==> config.mk <==
export PLATFORM = ihp-sg13g2
export DESIGN_NAME = turn_signal_seq_flat
export DESIGN_NICKNAME = d
export VERILOG_FILES = /design/src/rtl/car_sim_pkg.sv /design/src/rtl/turn_signal_seq_if.sv /design/src/rtl/blink_phase_gen.sv /design/src/rtl/turn_signal_seq.sv /design/src/flat_wrapper.sv
export SDC_FILE = /design/constraint.sdc
export NUM_CORES = 1
export LEC_CHECK = 0
export ABC_AREA = 1
export BUFFER_PORTS_ARGS = -buffer_cell sg13g2_buf_4
export CAP_MARGIN = 20
export CORE_MARGIN = 35
export CORE_UTILIZATION = 25
export CTS_BUF_LIST = sg13g2_buf_16
export DETAILED_ROUTE_END_ITERATION = 10
export GPL_TIMING_DRIVEN = 1
export SLEW_MARGIN = 20
export SYNTH_ARGS = -nofsm -noshare
export SYNTH_HDL_FRONTEND = slang
export SYNTH_SLANG_ARGS = --single-unit
==> constraint.sdc <==
create_clock -name clk -period 2.5 [get_ports clk]
set_input_delay 0.125 -clock clk [delete_from_list [all_inputs] [get_ports clk]]
set_output_delay 0.125 -clock clk [all_outputs]
set_load 0.005 [all_outputs]
==> src/rtl/car_sim_pkg.sv <==
// Shared definitions for the car simulation lamp controllers: mode encoding,
// lamp bit positions and the blink-direction helper used for phase restarts.
package car_sim_pkg;

  localparam logic [2:0] MODE_OFF       = 3'd0;
  localparam logic [2:0] MODE_STEADY    = 3'd1;
  localparam logic [2:0] MODE_LEFT      = 3'd2;
  localparam logic [2:0] MODE_RIGHT     = 3'd3;
  localparam logic [2:0] MODE_HAZARD    = 3'd4;
  localparam logic [2:0] MODE_COMFORT_L = 3'd5;
  localparam logic [2:0] MODE_COMFORT_R = 3'd6;

  localparam int LED_L = 1;
  localparam int LED_R = 0;

  typedef enum logic [2:0] {
    S_OFF       = MODE_OFF,
    S_STEADY    = MODE_STEADY,
    S_LEFT      = MODE_LEFT,
    S_RIGHT     = MODE_RIGHT,
    S_HAZARD    = MODE_HAZARD,
    S_COMFORT_L = MODE_COMFORT_L,
    S_COMFORT_R = MODE_COMFORT_R
  } state_t;

  typedef enum logic [1:0] {
    DIR_NONE,
    DIR_LEFT,
    DIR_RIGHT,
    DIR_BOTH
  } dir_t;

  // Blink states sharing a direction share a phase; a direction change restarts it.
  function automatic dir_t dir_of(state_t s);
    case (s)
      S_LEFT, S_COMFORT_L:  return DIR_LEFT;
      S_RIGHT, S_COMFORT_R: return DIR_RIGHT;
      S_HAZARD:             return DIR_BOTH;
      default:              return DIR_NONE;
    endcase
  endfunction

endpackage

==> src/rtl/turn_signal_seq_if.sv <==
// Lever/switch inputs and lamp/status outputs of the turn signal sequencer.
interface turn_signal_seq_if;
  logic       power;
  logic       left;
  logic       right;
  logic       hazard;
  logic [1:0] led;
  logic [2:0] mode;
  logic       comfort_done;

  modport master (
    output power, left, right, hazard,
    input  led, mode, comfort_done
  );

  modport slave (
    input  power, left, right, hazard,
    output led, mode, comfort_done
  );
endinterface

==> src/rtl/blink_phase_gen.sv <==
// Wrapping blink phase counter; lit/restart look at the phase the next edge
// will load so a registered lamp lines up with the edge that starts a blink.
module blink_phase_gen #(
  parameter int PERIOD_CYC = 10_000_000,
  parameter int ON_CYC     = 5_000_000
) (
  input  logic clk,
  input  logic rst_n,
  input  logic run,
  input  logic restart,
  output logic lit,
  output logic wrap
);
  localparam int PW = (PERIOD_CYC > 1) ? $clog2(PERIOD_CYC) : 1;

  logic [PW-1:0] phase_q;
  logic [PW-1:0] phase_d;

  // wrap flags the last cycle of a period; it reflects the current phase only
  assign wrap = (phase_q == PW'(PERIOD_CYC - 1));

  always_comb begin
    phase_d = '0;
    if (run && !restart && !wrap) phase_d = phase_q + 1'b1;
  end

  assign lit = run && (phase_d < PW'(ON_CYC));

  always_ff @(posedge clk) begin
    if (!rst_n) phase_q <= '0;
    else        phase_q <= phase_d;
  end
endmodule

==> src/rtl/turn_signal_seq.sv <==
// Turn signal sequencer: steady, left/right, hazard and comfort (tap) blink
// modes driving the left/right indicator lamps.
//
// state       | meaning
// S_OFF       | ignition off, lamps dark
// S_STEADY    | running lights
// S_LEFT      | left lever held, left lamp blinks
// S_RIGHT     | right lever held, right lamp blinks
// S_HAZARD    | hazard switch on, both lamps blink in phase
// S_COMFORT_L | left tap released, finishing the fixed flash count
// S_COMFORT_R | right tap released, finishing the fixed flash count
module turn_signal_seq
  import car_sim_pkg::*;
#(
  parameter int PERIOD_CYC      = 10_000_000,
  parameter int ON_CYC          = 5_000_000,
  parameter int TAP_CYC         = 25_000_000,
  parameter int COMFORT_FLASHES = 3,
  parameter int STEADY_ON       = 1
) (
  input logic             clk,
  input logic             rst_n,
  turn_signal_seq_if.slave bus
);
  localparam int   HW         = $clog2(TAP_CYC + 1);
  localparam int   FW         = $clog2(COMFORT_FLASHES + 1);
  localparam logic STEADY_LIT = (STEADY_ON != 0);

  state_t        state_q, state_d;
  logic [HW-1:0] hold_q, hold_d;
  logic [FW-1:0] flash_q, flash_d;
  logic [1:0]    led_q, led_d;
  logic          done_q, done_d;
  logic          run, restart, lit, wrap;
  logic          lever_entry, in_signal;

  blink_phase_gen #(
    .PERIOD_CYC(PERIOD_CYC),
    .ON_CYC    (ON_CYC)
  ) u_phase (
    .clk    (clk),
    .rst_n  (rst_n),
    .run    (run),
    .restart(restart),
    .lit    (lit),
    .wrap   (wrap)
  );

  always_comb begin
    state_d = state_q;
    done_d  = 1'b0;
    if (!bus.power)                 state_d = S_OFF;
    else if (bus.hazard)            state_d = S_HAZARD;
    else if (bus.left && bus.right) state_d = S_STEADY;
    else if (bus.left)              state_d = S_LEFT;
    else if (bus.right)             state_d = S_RIGHT;
    else begin
      case (state_q)
        S_LEFT:  state_d = (hold_q < HW'(TAP_CYC)) ? S_COMFORT_L : S_STEADY;
        S_RIGHT: state_d = (hold_q < HW'(TAP_CYC)) ? S_COMFORT_R : S_STEADY;
        S_COMFORT_L, S_COMFORT_R: begin
          // >= also covers taps long enough to have wrapped past the count
          if (wrap && (flash_q >= FW'(COMFORT_FLASHES - 1))) begin
            state_d = S_STEADY;
            done_d  = 1'b1;
          end
        end
        default: state_d = S_STEADY;
      endcase
    end
  end

  assign run         = (dir_of(state_d) != DIR_NONE);
  assign restart     = run && (dir_of(state_d) != dir_of(state_q));
  assign lever_entry = ((state_d == S_LEFT) || (state_d == S_RIGHT)) && (state_d != state_q);
  assign in_signal   = (dir_of(state_q) == DIR_LEFT) || (dir_of(state_q) == DIR_RIGHT);

  always_comb begin
    hold_d  = hold_q;
    flash_d = flash_q;
    led_d   = 2'b00;
    if (lever_entry) begin
      hold_d  = '0;
      flash_d = '0;
    end else begin
      if ((state_d == state_q) && ((state_q == S_LEFT) || (state_q == S_RIGHT)) &&
          (hold_q != HW'(TAP_CYC)))
        hold_d = hold_q + 1'b1;
      if (in_signal && run && !restart && wrap && (flash_q != FW'(COMFORT_FLASHES)))
        flash_d = flash_q + 1'b1;
    end
    case (state_d)
      S_STEADY:              led_d = {STEADY_LIT, STEADY_LIT};
      S_LEFT, S_COMFORT_L:   led_d[LED_L] = lit;
      S_RIGHT, S_COMFORT_R:  led_d[LED_R] = lit;
      S_HAZARD:              led_d = {lit, lit};
      default:               led_d = 2'b00;
    endcase
  end

  always_ff @(posedge clk) begin
    if (!rst_n) begin
      state_q <= S_OFF;
      hold_q  <= '0;
      flash_q <= '0;
      led_q   <= 2'b00;
      done_q  <= 1'b0;
    end else begin
      state_q <= state_d;
      hold_q  <= hold_d;
      flash_q <= flash_d;
      led_q   <= led_d;
      done_q  <= done_d;
    end
  end

  assign bus.led          = led_q;
  assign bus.mode         = state_q;
  assign bus.comfort_done = done_q;
endmodule

==> src/flat_wrapper.sv <==
// flat-port wrapper written by rule: the top's interface ports become plain ports
module turn_signal_seq_flat import car_sim_pkg::*;
#(
  parameter int PERIOD_CYC      = 10_000_000,
  parameter int ON_CYC          = 5_000_000,
  parameter int TAP_CYC         = 25_000_000,
  parameter int COMFORT_FLASHES = 3,
  parameter int STEADY_ON       = 1
)
  (clk, rst_n, bus_power, bus_left, bus_right, bus_hazard, bus_led, bus_mode, bus_comfort_done);
  turn_signal_seq_if bus_i ();
  input logic clk;
  input logic rst_n;
  input wire logic [$bits(bus_i.power)-1:0] bus_power;
  input wire logic [$bits(bus_i.left)-1:0] bus_left;
  input wire logic [$bits(bus_i.right)-1:0] bus_right;
  input wire logic [$bits(bus_i.hazard)-1:0] bus_hazard;
  output wire logic [$bits(bus_i.led)-1:0] bus_led;
  output wire logic [$bits(bus_i.mode)-1:0] bus_mode;
  output wire logic [$bits(bus_i.comfort_done)-1:0] bus_comfort_done;
  assign bus_i.power = bus_power;
  assign bus_i.left = bus_left;
  assign bus_i.right = bus_right;
  assign bus_i.hazard = bus_hazard;
  assign bus_led = bus_i.led;
  assign bus_mode = bus_i.mode;
  assign bus_comfort_done = bus_i.comfort_done;
  turn_signal_seq #(.PERIOD_CYC(PERIOD_CYC), .ON_CYC(ON_CYC), .TAP_CYC(TAP_CYC), .COMFORT_FLASHES(COMFORT_FLASHES), .STEADY_ON(STEADY_ON)) u_core (.clk(clk), .rst_n(rst_n), .bus(bus_i));
endmodule
==> results.json, run 1 <==
{
  "status": "complete, but fails checks",
  "violations": "fanout limit, setup timing",
  "p_clk_share_pct": 50.7,
  "tightest_slew_ns": 0.2684,
  "cts.sink_count": 57,
  "grt_use_total_pct": 2.742,
  "grt_antenna_before_repair": 0,
  "route.detailed.drc": 0,
  "start_kind": "register",
  "synth_warnings": 1,
  "fin_util_pct": 35.40,
  "setup_ws_ns": -0.1585,
  "fanout_violations": 1,
  "cts_tree": "done",
  "routed_wl_um": 11450,
  "slew_viol_final": 0,
  "rr_endpoint": "u_core.u_phase.phase_q[5]",
  "numCtsBuffers": 17,
  "drtIter0Drc": 163,
  "syn_to_final_growth_pct": 36.32,
  "final_nets": 600,
  "syn_area_sq_um": 5824,
  "via_per_inst": 5.317,
  "p_leak_nw": 937.7,
  "r2r_cells": 31,
  "critPathKind": "register to register",
  "grt_pass1_vias": 2766,
  "max_stage_delay_ns": 0.21,
  "grt_pass1_wl_um": 15430,
  "cap_violations": 0,
  "dieWidth_um": 222.6,
  "wl_per_cell_um": 19.12,
  "endpoint_kind": "register",
  "clkLatencyLatePin_ns": 0.21,
  "p_sw_w": 0.0004176,
  "postRouteAntennaNets": 0,
  "seq_area_frac_synth_pct": 47.94,
  "tapCellCount": 0,
  "pin_count": 12,
  "fin_area_sq_um": 7940,
  "critPathMaxFanout": 2,
  "gp_congestion": 0.4692,
  "crit_arrival_ns": 2.74,
  "crit_slowest_cell": "dfrbpq_1",
  "cts_root_buf": "buf_16",
  "htree_levels": 4,
  "core-area_sq_um": 22430,
  "fp-row-count": 39,
  "drtPass1Iterations": 4,
  "ys_ff_latch": 57,
  "reg2reg_slack_ns": -0.16,
  "fin_tns_setup_ns": -0.6034,
  "finalSetupViolations": 8,
  "period_minus_slack_ns": 2.658,
  "rsz0062_at_grt": "yes",
  "globalRouteOverflowTotal": 0,
  "vdd_drop_max_mv": 8.118,
  "power_frac_seq_pct": 46.6,
  "fmax_mhz": 376.2,
  "p_per_area_nw_per_um2": 336.5,
  "hold_viol_final": 0,
  "start_util_pct": 25.96,
  "syn_inst": 419,
  "clockBufferDepth": 2,
  "clk_pin_slew_ns": 0.02,
  "io_buffers": 11,
  "dpl_cell_area_sq_um": 6488,
  "fin_skew_ns": 0.006810,
  "slew-limit-headroom_pct": 89.29,
  "holdCritPathClass": "input pin to register",
  "avgSynthCellArea_sq_um": 13.90,
  "drive_above_1_share_pct": 12.02,
  "cp_common_cell": "buf_1",
  "vias": 3185,
  "fin_crit_sh_pct": 106.3,
  "p_sw_share_pct": 15.63,
  "hold-path-cell-count": 3,
  "dieArea_sq_um": 49570,
  "grt_max_degree": 17,
  "fp.dieH_um": 222.6,
  "antenna_cells": 0,
  "place_hpwl_um": 7404,
  "reg2reg_from": "u_core.u_phase.phase_q[2]",
  "p_int_w": 0.002253,
  "whs_endpoint": "u_core.bus.led[1]",
  "netlist-cell-type-count": 25,
  "min-delay-start": "rst_n",
  "p_total_w": 0.002671,
  "cp.required_ns": 2.58,
  "pwr-share-comb_pct": 2.7
}
cell usage in the layout (no fill, tap or decap), types with 3 or more instances in the layout:
cell type,synthesis,routed
a21o_1,3,3
a21oi_1,19,19
buf_1,5,87
buf_16,0,17
buf_2,0,6
buf_4,0,12
dfrbpq_1,57,55
inv_1,57,62
nand2_1,66,60
nand2_2,6,12
nand3_1,20,20
nand4_1,6,6
nor2_1,77,72
nor2_2,3,8
nor2b_1,16,16
nor2b_2,3,3
nor3_1,39,35
nor3_2,4,8
o21ai_1,6,6
tiehi,1,57
xnor2_1,16,16
xor2_1,3,3
registers in the layout (all words and copies together) (netlist names):
| signal | count |
|---|---|
| u_core.bus.led | 2 |
| u_core.u_phase.phase_q | 24 |
| u_core.bus.comfort_done | 1 |
| u_core.flash_q | 2 |
| u_core.hold_q | 25 |
| u_core.bus.mode | 3 |
what timing repair did:
action                                  in CTS  in global routing
hold buffers                                 0                  0
pin swaps                                    1                 20
resized for setup                            1                 24
setup buffers                                1                107
endpoints found under the setup margin       1                 41
worst max path at each step:
stage | cells after the start | from | slack, ns | endpoint
after floorplan | 26 | u_core.u_phase.phase_q[0] | 0.27 | u_core.bus.led[0]
after detailed placement | 26 | u_core.u_phase.phase_q[0] | 0.006 | u_core.bus.led[0]
final | 31 | u_core.u_phase.phase_q[2] | -0.16 | u_core.u_phase.phase_q[5]
after global placement | 26 | u_core.u_phase.phase_q[0] | 0.07 | u_core.bus.led[0]
after CTS | 26 | u_core.u_phase.phase_q[0] | 0.02 | u_core.bus.led[0]
after global routing | 23 | u_core.u_phase.phase_q[2] | -0.34 | u_core.hold_q[19]
power groups by stage:
stage	Combinational, W	Sequential, W	Clock [W]
2_1_floorplan	0.0000430	0.00125	0
3_5_place_dp	0.0000662	0.00125	0
3_3_place_gp	0.0000663	0.00125	0
5_1_grt	0.0000809	0.00124	0.00142
6_report	0.0000717	0.00124	0.00135
4_1_cts	0.0000665	0.00124	0.00137
cell type report:
cell class	count	area (sq um)
repair buffers	105	860.0
clock buffers	17	771.1
clock inverters	7	38.10
flip-flops and latches	57	2796
multi-input cells	299	2747
inverters	57	313.9
fillers	1475	14490
tie cells	57	413.7
per-layer routing:
metal	wire, um	up-vias	global-route usage (%)
Metal1	-	1679	-
Metal2	6206	1391	6.674
Metal3	4551	115	4.510
Metal4	693	0	0
Metal5	0	-	0
synth_stat cells (all sizes together):
| cell | n | area (sq um) |
|---|---|---|
| a21o | 3 | 38.10 |
| a21oi | 19 | 172.4 |
| and2 | 2 | 18.14 |
| and3 | 2 | 25.40 |
| buf | 5 | 36.29 |
| dfrbpq | 57 | 2792 |
| inv | 57 | 310.3 |
| nand2 | 72 | 544.3 |
| nand2b | 2 | 18.14 |
| nand3 | 20 | 181.4 |
| nand3b | 2 | 25.40 |
| nand4 | 6 | 65.32 |
| nor2 | 80 | 591.5 |
| nor2b | 19 | 183.3 |
| nor3 | 43 | 419.1 |
| nor4 | 4 | 65.32 |
| o21ai | 6 | 54.43 |
| tiehi | 1 | 7.258 |
| xnor2 | 16 | 232.2 |
| xor2 | 3 | 43.55 |
stage by stage:
stage               cells  worst slack, ns  hold slack (ns)
floorplan             475           0.2705           0.2121
global placement      499          0.06955           0.2674
detailed placement    499         0.005896           0.2755
CTS                   524          0.01744          0.06471
global route          599          -0.3380          0.07378
finish                599          -0.1585          0.08390
cell families after synthesis:
| group | share of synthesized area, % |
|---|---|
| buffers and inverters | 5.950 |
| AOI/OAI and AO/OA | 4.548 |
| and+or+nand+nor | 36.70 |
| other | 0.1246 |
| xor gates and xnor gates | 4.735 |
| DFF | 47.94 |
worst max-delay path, delay by kind of cell, from the launching register on:
kind | cells | cell delay (ns)
DFF | 1 | 0.21
buffers and inverters | 26 | 1.85
and+or+nand+nor | 5 | 0.45
Power figures use the tool's default switching activity.
==> inputs of run 2 (changes only) <==
--- a/config.mk
+++ b/config.mk
@@ -12,7 +12,7 @@
 export CORE_UTILIZATION = 25
 export CTS_BUF_LIST = sg13g2_buf_16
 export DETAILED_ROUTE_END_ITERATION = 10
-export GPL_TIMING_DRIVEN = 1
+export GPL_TIMING_DRIVEN = 0
 export SLEW_MARGIN = 20
 export SYNTH_ARGS = -nofsm -noshare
 export SYNTH_HDL_FRONTEND = slang
==> run 2 against run 1 <==
Against the previous run:
- the flow finishes with violations (fanout limit)
- setup slack better by 0.17 ns
- core utilization fell by 0.75 points
- combinational power grew 12%
- clock power about the same
- largest power group unchanged
==> results.json, run 2 (synthesis gave the netlist of run 1 again) <==
{
  "cts_root_buf": "buf_16",
  "route.detailed.drc": 0,
  "cts_tree": "done",
  "wl_per_cell_um": 18.35,
  "clkLatencyLatePin_ns": 0.21,
  "fanout_violations": 1,
  "postRouteAntennaNets": 0,
  "n_fill_cell": 1487,
  "fp.dieH_um": 222.6,
  "start_kind": "register",
  "p_clk_share_pct": 50.4,
  "grt_pass1_vias": 2844,
  "tightest_slew_ns": 0.2522,
  "antenna_cells": 0,
  "tapCellCount": 0,
  "crit_arrival_ns": 2.56,
  "power_frac_seq_pct": 46.6,
  "whs_ns": 0.09558,
  "critPathMaxFanout": 3,
  "drtPass1Iterations": 4,
  "cp.required_ns": 2.57,
  "via_per_inst": 5.164,
  "p_per_area_nw_per_um2": 343.5,
  "slew-limit-headroom_pct": 89.94,
  "cts.sink_count": 57,
  "fin_skew_ns": 0.004963,
  "cap_violations": 0,
  "final_nets": 567,
  "clk_pin_slew_ns": 0.02,
  "routed_wl_um": 10390,
  "io_buffers": 11,
  "metal2_length_um": 5928,
  "hold_buffers": 0,
  "top_layer": "Metal5",
  "fmax_mhz": 401.6,
  "grt_max_degree": 17,
  "vdd_drop_max_mv": 9.742,
  "dieWidth_um": 222.6,
  "globalRouteOverflowTotal": 0,
  "p_leak_nw": 948.6,
  "pwr-share-comb_pct": 3.0,
  "hold_viol_final": 0,
  "grt_pass1_wl_um": 16350,
  "metal4_length_um": 247,
  "grt_antenna_before_repair": 0,
  "fp-row-count": 39,
  "p_sw_w": 0.0004109,
  "fin_crit_sh_pct": 99.59,
  "fin_area_sq_um": 7771,
  "critPathKind": "register to register",
  "core-area_sq_um": 22430,
  "dr_wl_metal3_um": 4195,
  "syn_to_final_growth_pct": 33.43,
  "gp_congestion": 0.4704,
  "mostFrequentLayoutCells": "nor2_1, inv_1, tiehi",
  "p_sw_share_pct": 15.39,
  "violations": "fanout limit",
  "dieArea_sq_um": 49570,
  "dpl_cell_area_sq_um": 6427,
  "period_minus_slack_ns": 2.490,
  "slew_viol_final": 0,
  "endpoint_kind": "register",
  "htree_levels": 4,
  "numCtsBuffers": 17,
  "vias": 2923,
  "drtIter0Drc": 90,
  "holdCritPathClass": "input pin to register",
  "start_util_pct": 25.96,
  "p_int_w": 0.002258,
  "largest_register_ffs": 25,
  "drive_above_1_share_pct": 16.08,
  "final_common_cell": "nor2_1",
  "grt_use_total_pct": 2.832,
  "finalSetupViolations": 0,
  "place_hpwl_um": 7622,
  "clockBufferDepth": 2,
  "rsz0062_at_grt": "yes",
  "regMostFlops": "u_core.hold_q",
  "pin_count": 12,
  "status": "complete, but fails checks"
}
## run 2: changes by cell type in the layout (fill, tap and decap cells not counted), moves of 3 or more
cell     change
a21oi_1      -3
a21oi_2      +3
buf_1       -36
buf_4        +3
inv_1        -5
inv_2        +5
nand2_1      -7
nand2_2      +7
## run 2: critical path, cell delays in order, from the launching register on
cell and delay (ns):
dfrbpq_2 0.18, nand2_2 0.06, nor2b_2 0.08, nand2_2 0.07, nor2b_2 0.08, nand2_2 0.07, nor2_2 0.08, nand3_1 0.13
nand2_2 0.08, nand2_2 0.06, nand2_2 0.04, nand3_1 0.08, nand2_2 0.07, nor2_2 0.05, xnor2_1 0.10, nor4_2 0.17
nand2_2 0.12, nor3_2 0.15, nand3_1 0.14, nor3_2 0.14, nand3_1 0.09, buf_4 0.10, nor2_2 0.07, nor2_1 0.04
nor3_1 0.09
## run 2: worst paths after layout
path	start	endpoint	slack, ns	cells past startpoint
worst min register to register	u_core.hold_q[1]	u_core.hold_q[1]	0.30	2
worst max register to register	u_core.u_phase.phase_q[1]	u_core.hold_q[18]	0.01	24
worst max-delay path	u_core.u_phase.phase_q[1]	u_core.hold_q[18]	0.01	24
worst min-delay path	rst_n	u_core.bus.led[0]	0.1	3
## run 2: area by class of cell
cell class	instances	area (sq um)	area share, %
Clock inverter	7	38.10	0.4903
Buffer	5	39.92	0.5137
Clock buffer	17	771.1	9.923
Multi-Input combinational cell	299	2787	35.86
Timing Repair Buffer	67	602.4	7.752
Sequential cell	57	2796	35.98
Inverter	57	323.0	4.156
Tie cell	57	413.7	5.323
## run 2: metal layers
| metal | track usage, % | up-vias |
|---|---|---|
| Metal1 | - | 1611 |
| Metal2 | 7.256 | 1259 |
| Metal3 | 4.370 | 51 |
| Metal4 | 0 | 2 |
| Metal5 | 0 | - |
## run 2: repair_timing
action | CTS | global route
resized for setup | 6 | 40
setup endpoints to repair | 25 | 47
pin swaps | 7 | 30
gates cloned | 0 | 0
setup buffers | 9 | 42
endpoints found under the hold margin | 0 | 0
## run 2: per-stage QoR
stage               total power [W]  setup TNS [ns]  cells  setup WS, ns  util [%]
floorplan                  0.001296               0    475        0.2705         -
global placement           0.001318         -0.3904    486       -0.1402     28.49
detailed placement         0.001321          -1.693    491       -0.1599     28.65
CTS                        0.002677        -0.02304    524      -0.02060     32.67
global route               0.002745          -1.810    566       -0.2360     34.64
finish                     0.002669               0    566       0.01017     34.64
## run 2: power groups by stage
stage               combinational [W]  clock (W)  sequential [W]
finish                      0.0000803    0.00134         0.00125
global route                0.0000909    0.00141         0.00124
CTS                         0.0000676    0.00136         0.00124
detailed placement          0.0000666          0         0.00125
global placement            0.0000639          0         0.00125
floorplan                   0.0000430          0         0.00125
==> inputs of run 3 (changes only) <==
--- a/config.mk
+++ b/config.mk
@@ -10,9 +10,10 @@
 export CAP_MARGIN = 20
 export CORE_MARGIN = 35
 export CORE_UTILIZATION = 25
-export CTS_BUF_LIST = sg13g2_buf_16
+export CTS_CLUSTER_SIZE = 7
 export DETAILED_ROUTE_END_ITERATION = 10
 export GPL_TIMING_DRIVEN = 0
+export SKIP_LAST_GASP = 1
 export SLEW_MARGIN = 20
 export SYNTH_ARGS = -nofsm -noshare
 export SYNTH_HDL_FRONTEND = slang
==> run 3 against run 2 <==
Against the previous run:
- the flow still finishes with violations (fanout limit)
- sequential share of layout area fell by 0.81 points
- via count increased by 1.3%
- maximum frequency increased by 2.5%
- core utilization up 0.80 points
- global-route usage grew 0.14 points
- clock power is essentially flat
- wire length rose by 3.2%
- critical path depth increased by 1
- sequential power hardly changed
- die area unchanged
- critical path type unchanged
- critical endpoint is now u_core.hold_q[16]
==> results.json, run 3 (synthesis gave the netlist of run 1 again) <==
{
  "grt_pass1_wl_um": 17030,
  "tightest_slew_ns": 0.2817,
  "period_minus_slack_ns": 2.428,
  "rr_endpoint": "u_core.hold_q[16]",
  "critPathMaxFanout": 4,
  "start_kind": "register",
  "cts.sink_count": 57,
  "critPathKind": "register to register",
  "cts_root_buf": "buf_8",
  "fanout_violations": 1,
  "endpoint": "u_core.hold_q[16]",
  "wl_per_cell_um": 18.30,
  "place_ws_ns": -0.1599,
  "fin_skew_ns": 0.005160,
  "cp-startpoint": "u_core.hold_q[12]",
  "antenna_cells": 0,
  "p_per_area_nw_per_um2": 333.5,
  "fmax_mhz": 411.8,
  "tapCellCount": 0,
  "dieArea_sq_um": 49570,
  "metal4_length_um": 234,
  "fp-row-count": 39,
  "postRouteAntennaNets": 0,
  "p_total_w": 0.002651,
  "numCtsBuffers": 17,
  "htree_levels": 4,
  "clkLatencyLatePin_ns": 0.29,
  "route.detailed.drc": 0,
  "hold_viol_final": 0,
  "fin_crit_sh_pct": 97.13,
  "start_util_pct": 25.96,
  "grt_use_total_pct": 2.970,
  "whs_ns": 0.1119,
  "violations": "fanout limit",
  "metal2_length_um": 6214,
  "routed_wl_um": 10720,
  "dieWidth_um": 222.6,
  "grt_pass1_vias": 2940,
  "io_buffers": 11,
  "clockBufferDepth": 2,
  "via_per_inst": 5.055,
  "holdCritPathClass": "input pin to register",
  "n_fill_cell": 1474,
  "reg2reg_slack_ns": 0.07,
  "status": "complete, but fails checks",
  "place_hpwl_um": 7622,
  "grt_antenna_before_repair": 0,
  "reg2reg_from": "u_core.hold_q[12]",
  "largest_register_ffs": 25,
  "pin_count": 12,
  "regArea_sq_um": 2796,
  "r2r_cells": 25,
  "gp_congestion": 0.4704,
  "drive_above_1_share_pct": 16.89,
  "finalSetupViolations": 0,
  "rsz0062_at_grt": "yes",
  "endpoint_kind": "register",
  "vdd_drop_max_mv": 8.624,
  "instances_no_fill": 586,
  "p_leak_nw": 940.3,
  "multi_input_area_sq_um": 2818,
  "syn_to_final_growth_pct": 36.51,
  "clk_pin_slew_ns": 0.03,
  "crit_arrival_ns": 2.59,
  "setup_ws_ns": 0.07179,
  "cap_violations": 0,
  "regMostFlops": "u_core.hold_q",
  "cp.required_ns": 2.66,
  "dp_cells": 491,
  "dr_wl_metal3_um": 4249,
  "grt_max_degree": 17,
  "slew_viol_final": 0,
  "final_nets": 587,
  "slew-limit-headroom_pct": 88.77,
  "mostFrequentLayoutCells": "nor2_1, buf_1, tiehi",
  "drtIter0Drc": 135,
  "drtPass1Iterations": 4,
  "cts_tree": "done",
  "vias": 2962,
  "fin_tns_setup_ns": 0,
  "final_common_cell": "nor2_1",
  "fp.dieH_um": 222.6,
  "globalRouteOverflowTotal": 0,
  "core-area_sq_um": 22430
}
run 3: cell count changes in the layout (fill, tap and decap cells not counted), moves of 2 or more:
cell,change
nor2_1,-2
buf_4,+2
nor2_2,+2
buf_1,+17
run 3: worst min path at each step:
stage                                         start                        end  slack, ns  cells past startpoint
after floorplan                               rst_n          u_core.bus.led[1]       0.21                      2
after global placement    u_core.u_phase.phase_q[0]  u_core.u_phase.phase_q[0]       0.27                      1
after detailed placement  u_core.u_phase.phase_q[0]  u_core.u_phase.phase_q[0]       0.28                      1
after CTS                                  bus_left         u_core.bus.mode[2]       0.09                      4
after global routing                      bus_right    u_core.bus.comfort_done       0.11                      4
final                                     bus_right    u_core.bus.comfort_done       0.11                      4
run 3: repair_timing:
| item | CTS | global route |
|---|---|---|
| pin swaps | 10 | 31 |
| endpoints found under the setup margin | 25 | 45 |
| endpoints found under the hold margin | 2 | 0 |
| hold buffers | 1 | 0 |
| resized for setup | 8 | 46 |
| setup buffers | 34 | 38 |
run 3: report_power, final:
| part | total (W) | internal, W | switching, W |
|---|---|---|---|
| Combinational | 0.0000852 | 0.0000316 | 0.0000535 |
| Clock | 0.00132 | 0.000963 | 0.000358 |
| Sequential | 0.00124 | 0.00124 | 0.00000269 |
| Total | 0.00265 | 0.00224 | 0.000414 |
run 3: metrics by stage:
step                utilization, %  cell area [sq um]
finish                       35.44               7951
global route                 35.44               7951
CTS                          33.48               7510
global placement             28.49               6390
floorplan                        -               6231
detailed placement           28.65               6427
run 3: metal layers:
| layer | track usage (%) | part of all wire [%] | vias up |
|---|---|---|---|
| Metal5 | 0 | 0.22 | - |
| Metal4 | 0 | 2.2 | 2 |
| Metal3 | 4.531 | 40 | 48 |
| Metal2 | 7.671 | 58 | 1263 |
| Metal1 | - | - | 1649 |
run 3: area by class of cell:
cell class	instances	area share (%)
inverters	57	4.085
flip-flops and latches	57	35.17
repair buffers	87	9.699
plain buffers	5	0.5021
clock inverters	7	0.4792
clock buffers	17	9.425
multi-input cells	299	35.44
tie cells	57	5.203
run 3: worst max-delay path, cell delays in order, from the launching register on:
cell and delay, ns:
dfrbpq_1 0.20, nand3_1 0.20, nor2_1 0.12, nand2_1 0.07, nand2_1 0.04, nand2_1 0.05, nand2_1 0.04, nand2_1 0.06
nand2_1 0.06, nand2_1 0.07, nand2_2 0.05, nand3_1 0.08, nand2_2 0.07, nor2_2 0.05, xnor2_1 0.10, nor4_2 0.15
nand2_2 0.12, buf_1 0.11, nor3_2 0.12, nand3_1 0.12, inv_2 0.05, nand2_2 0.06, nor2b_2 0.07, and3_1 0.13
nor2_1 0.04, nor3_1 0.07
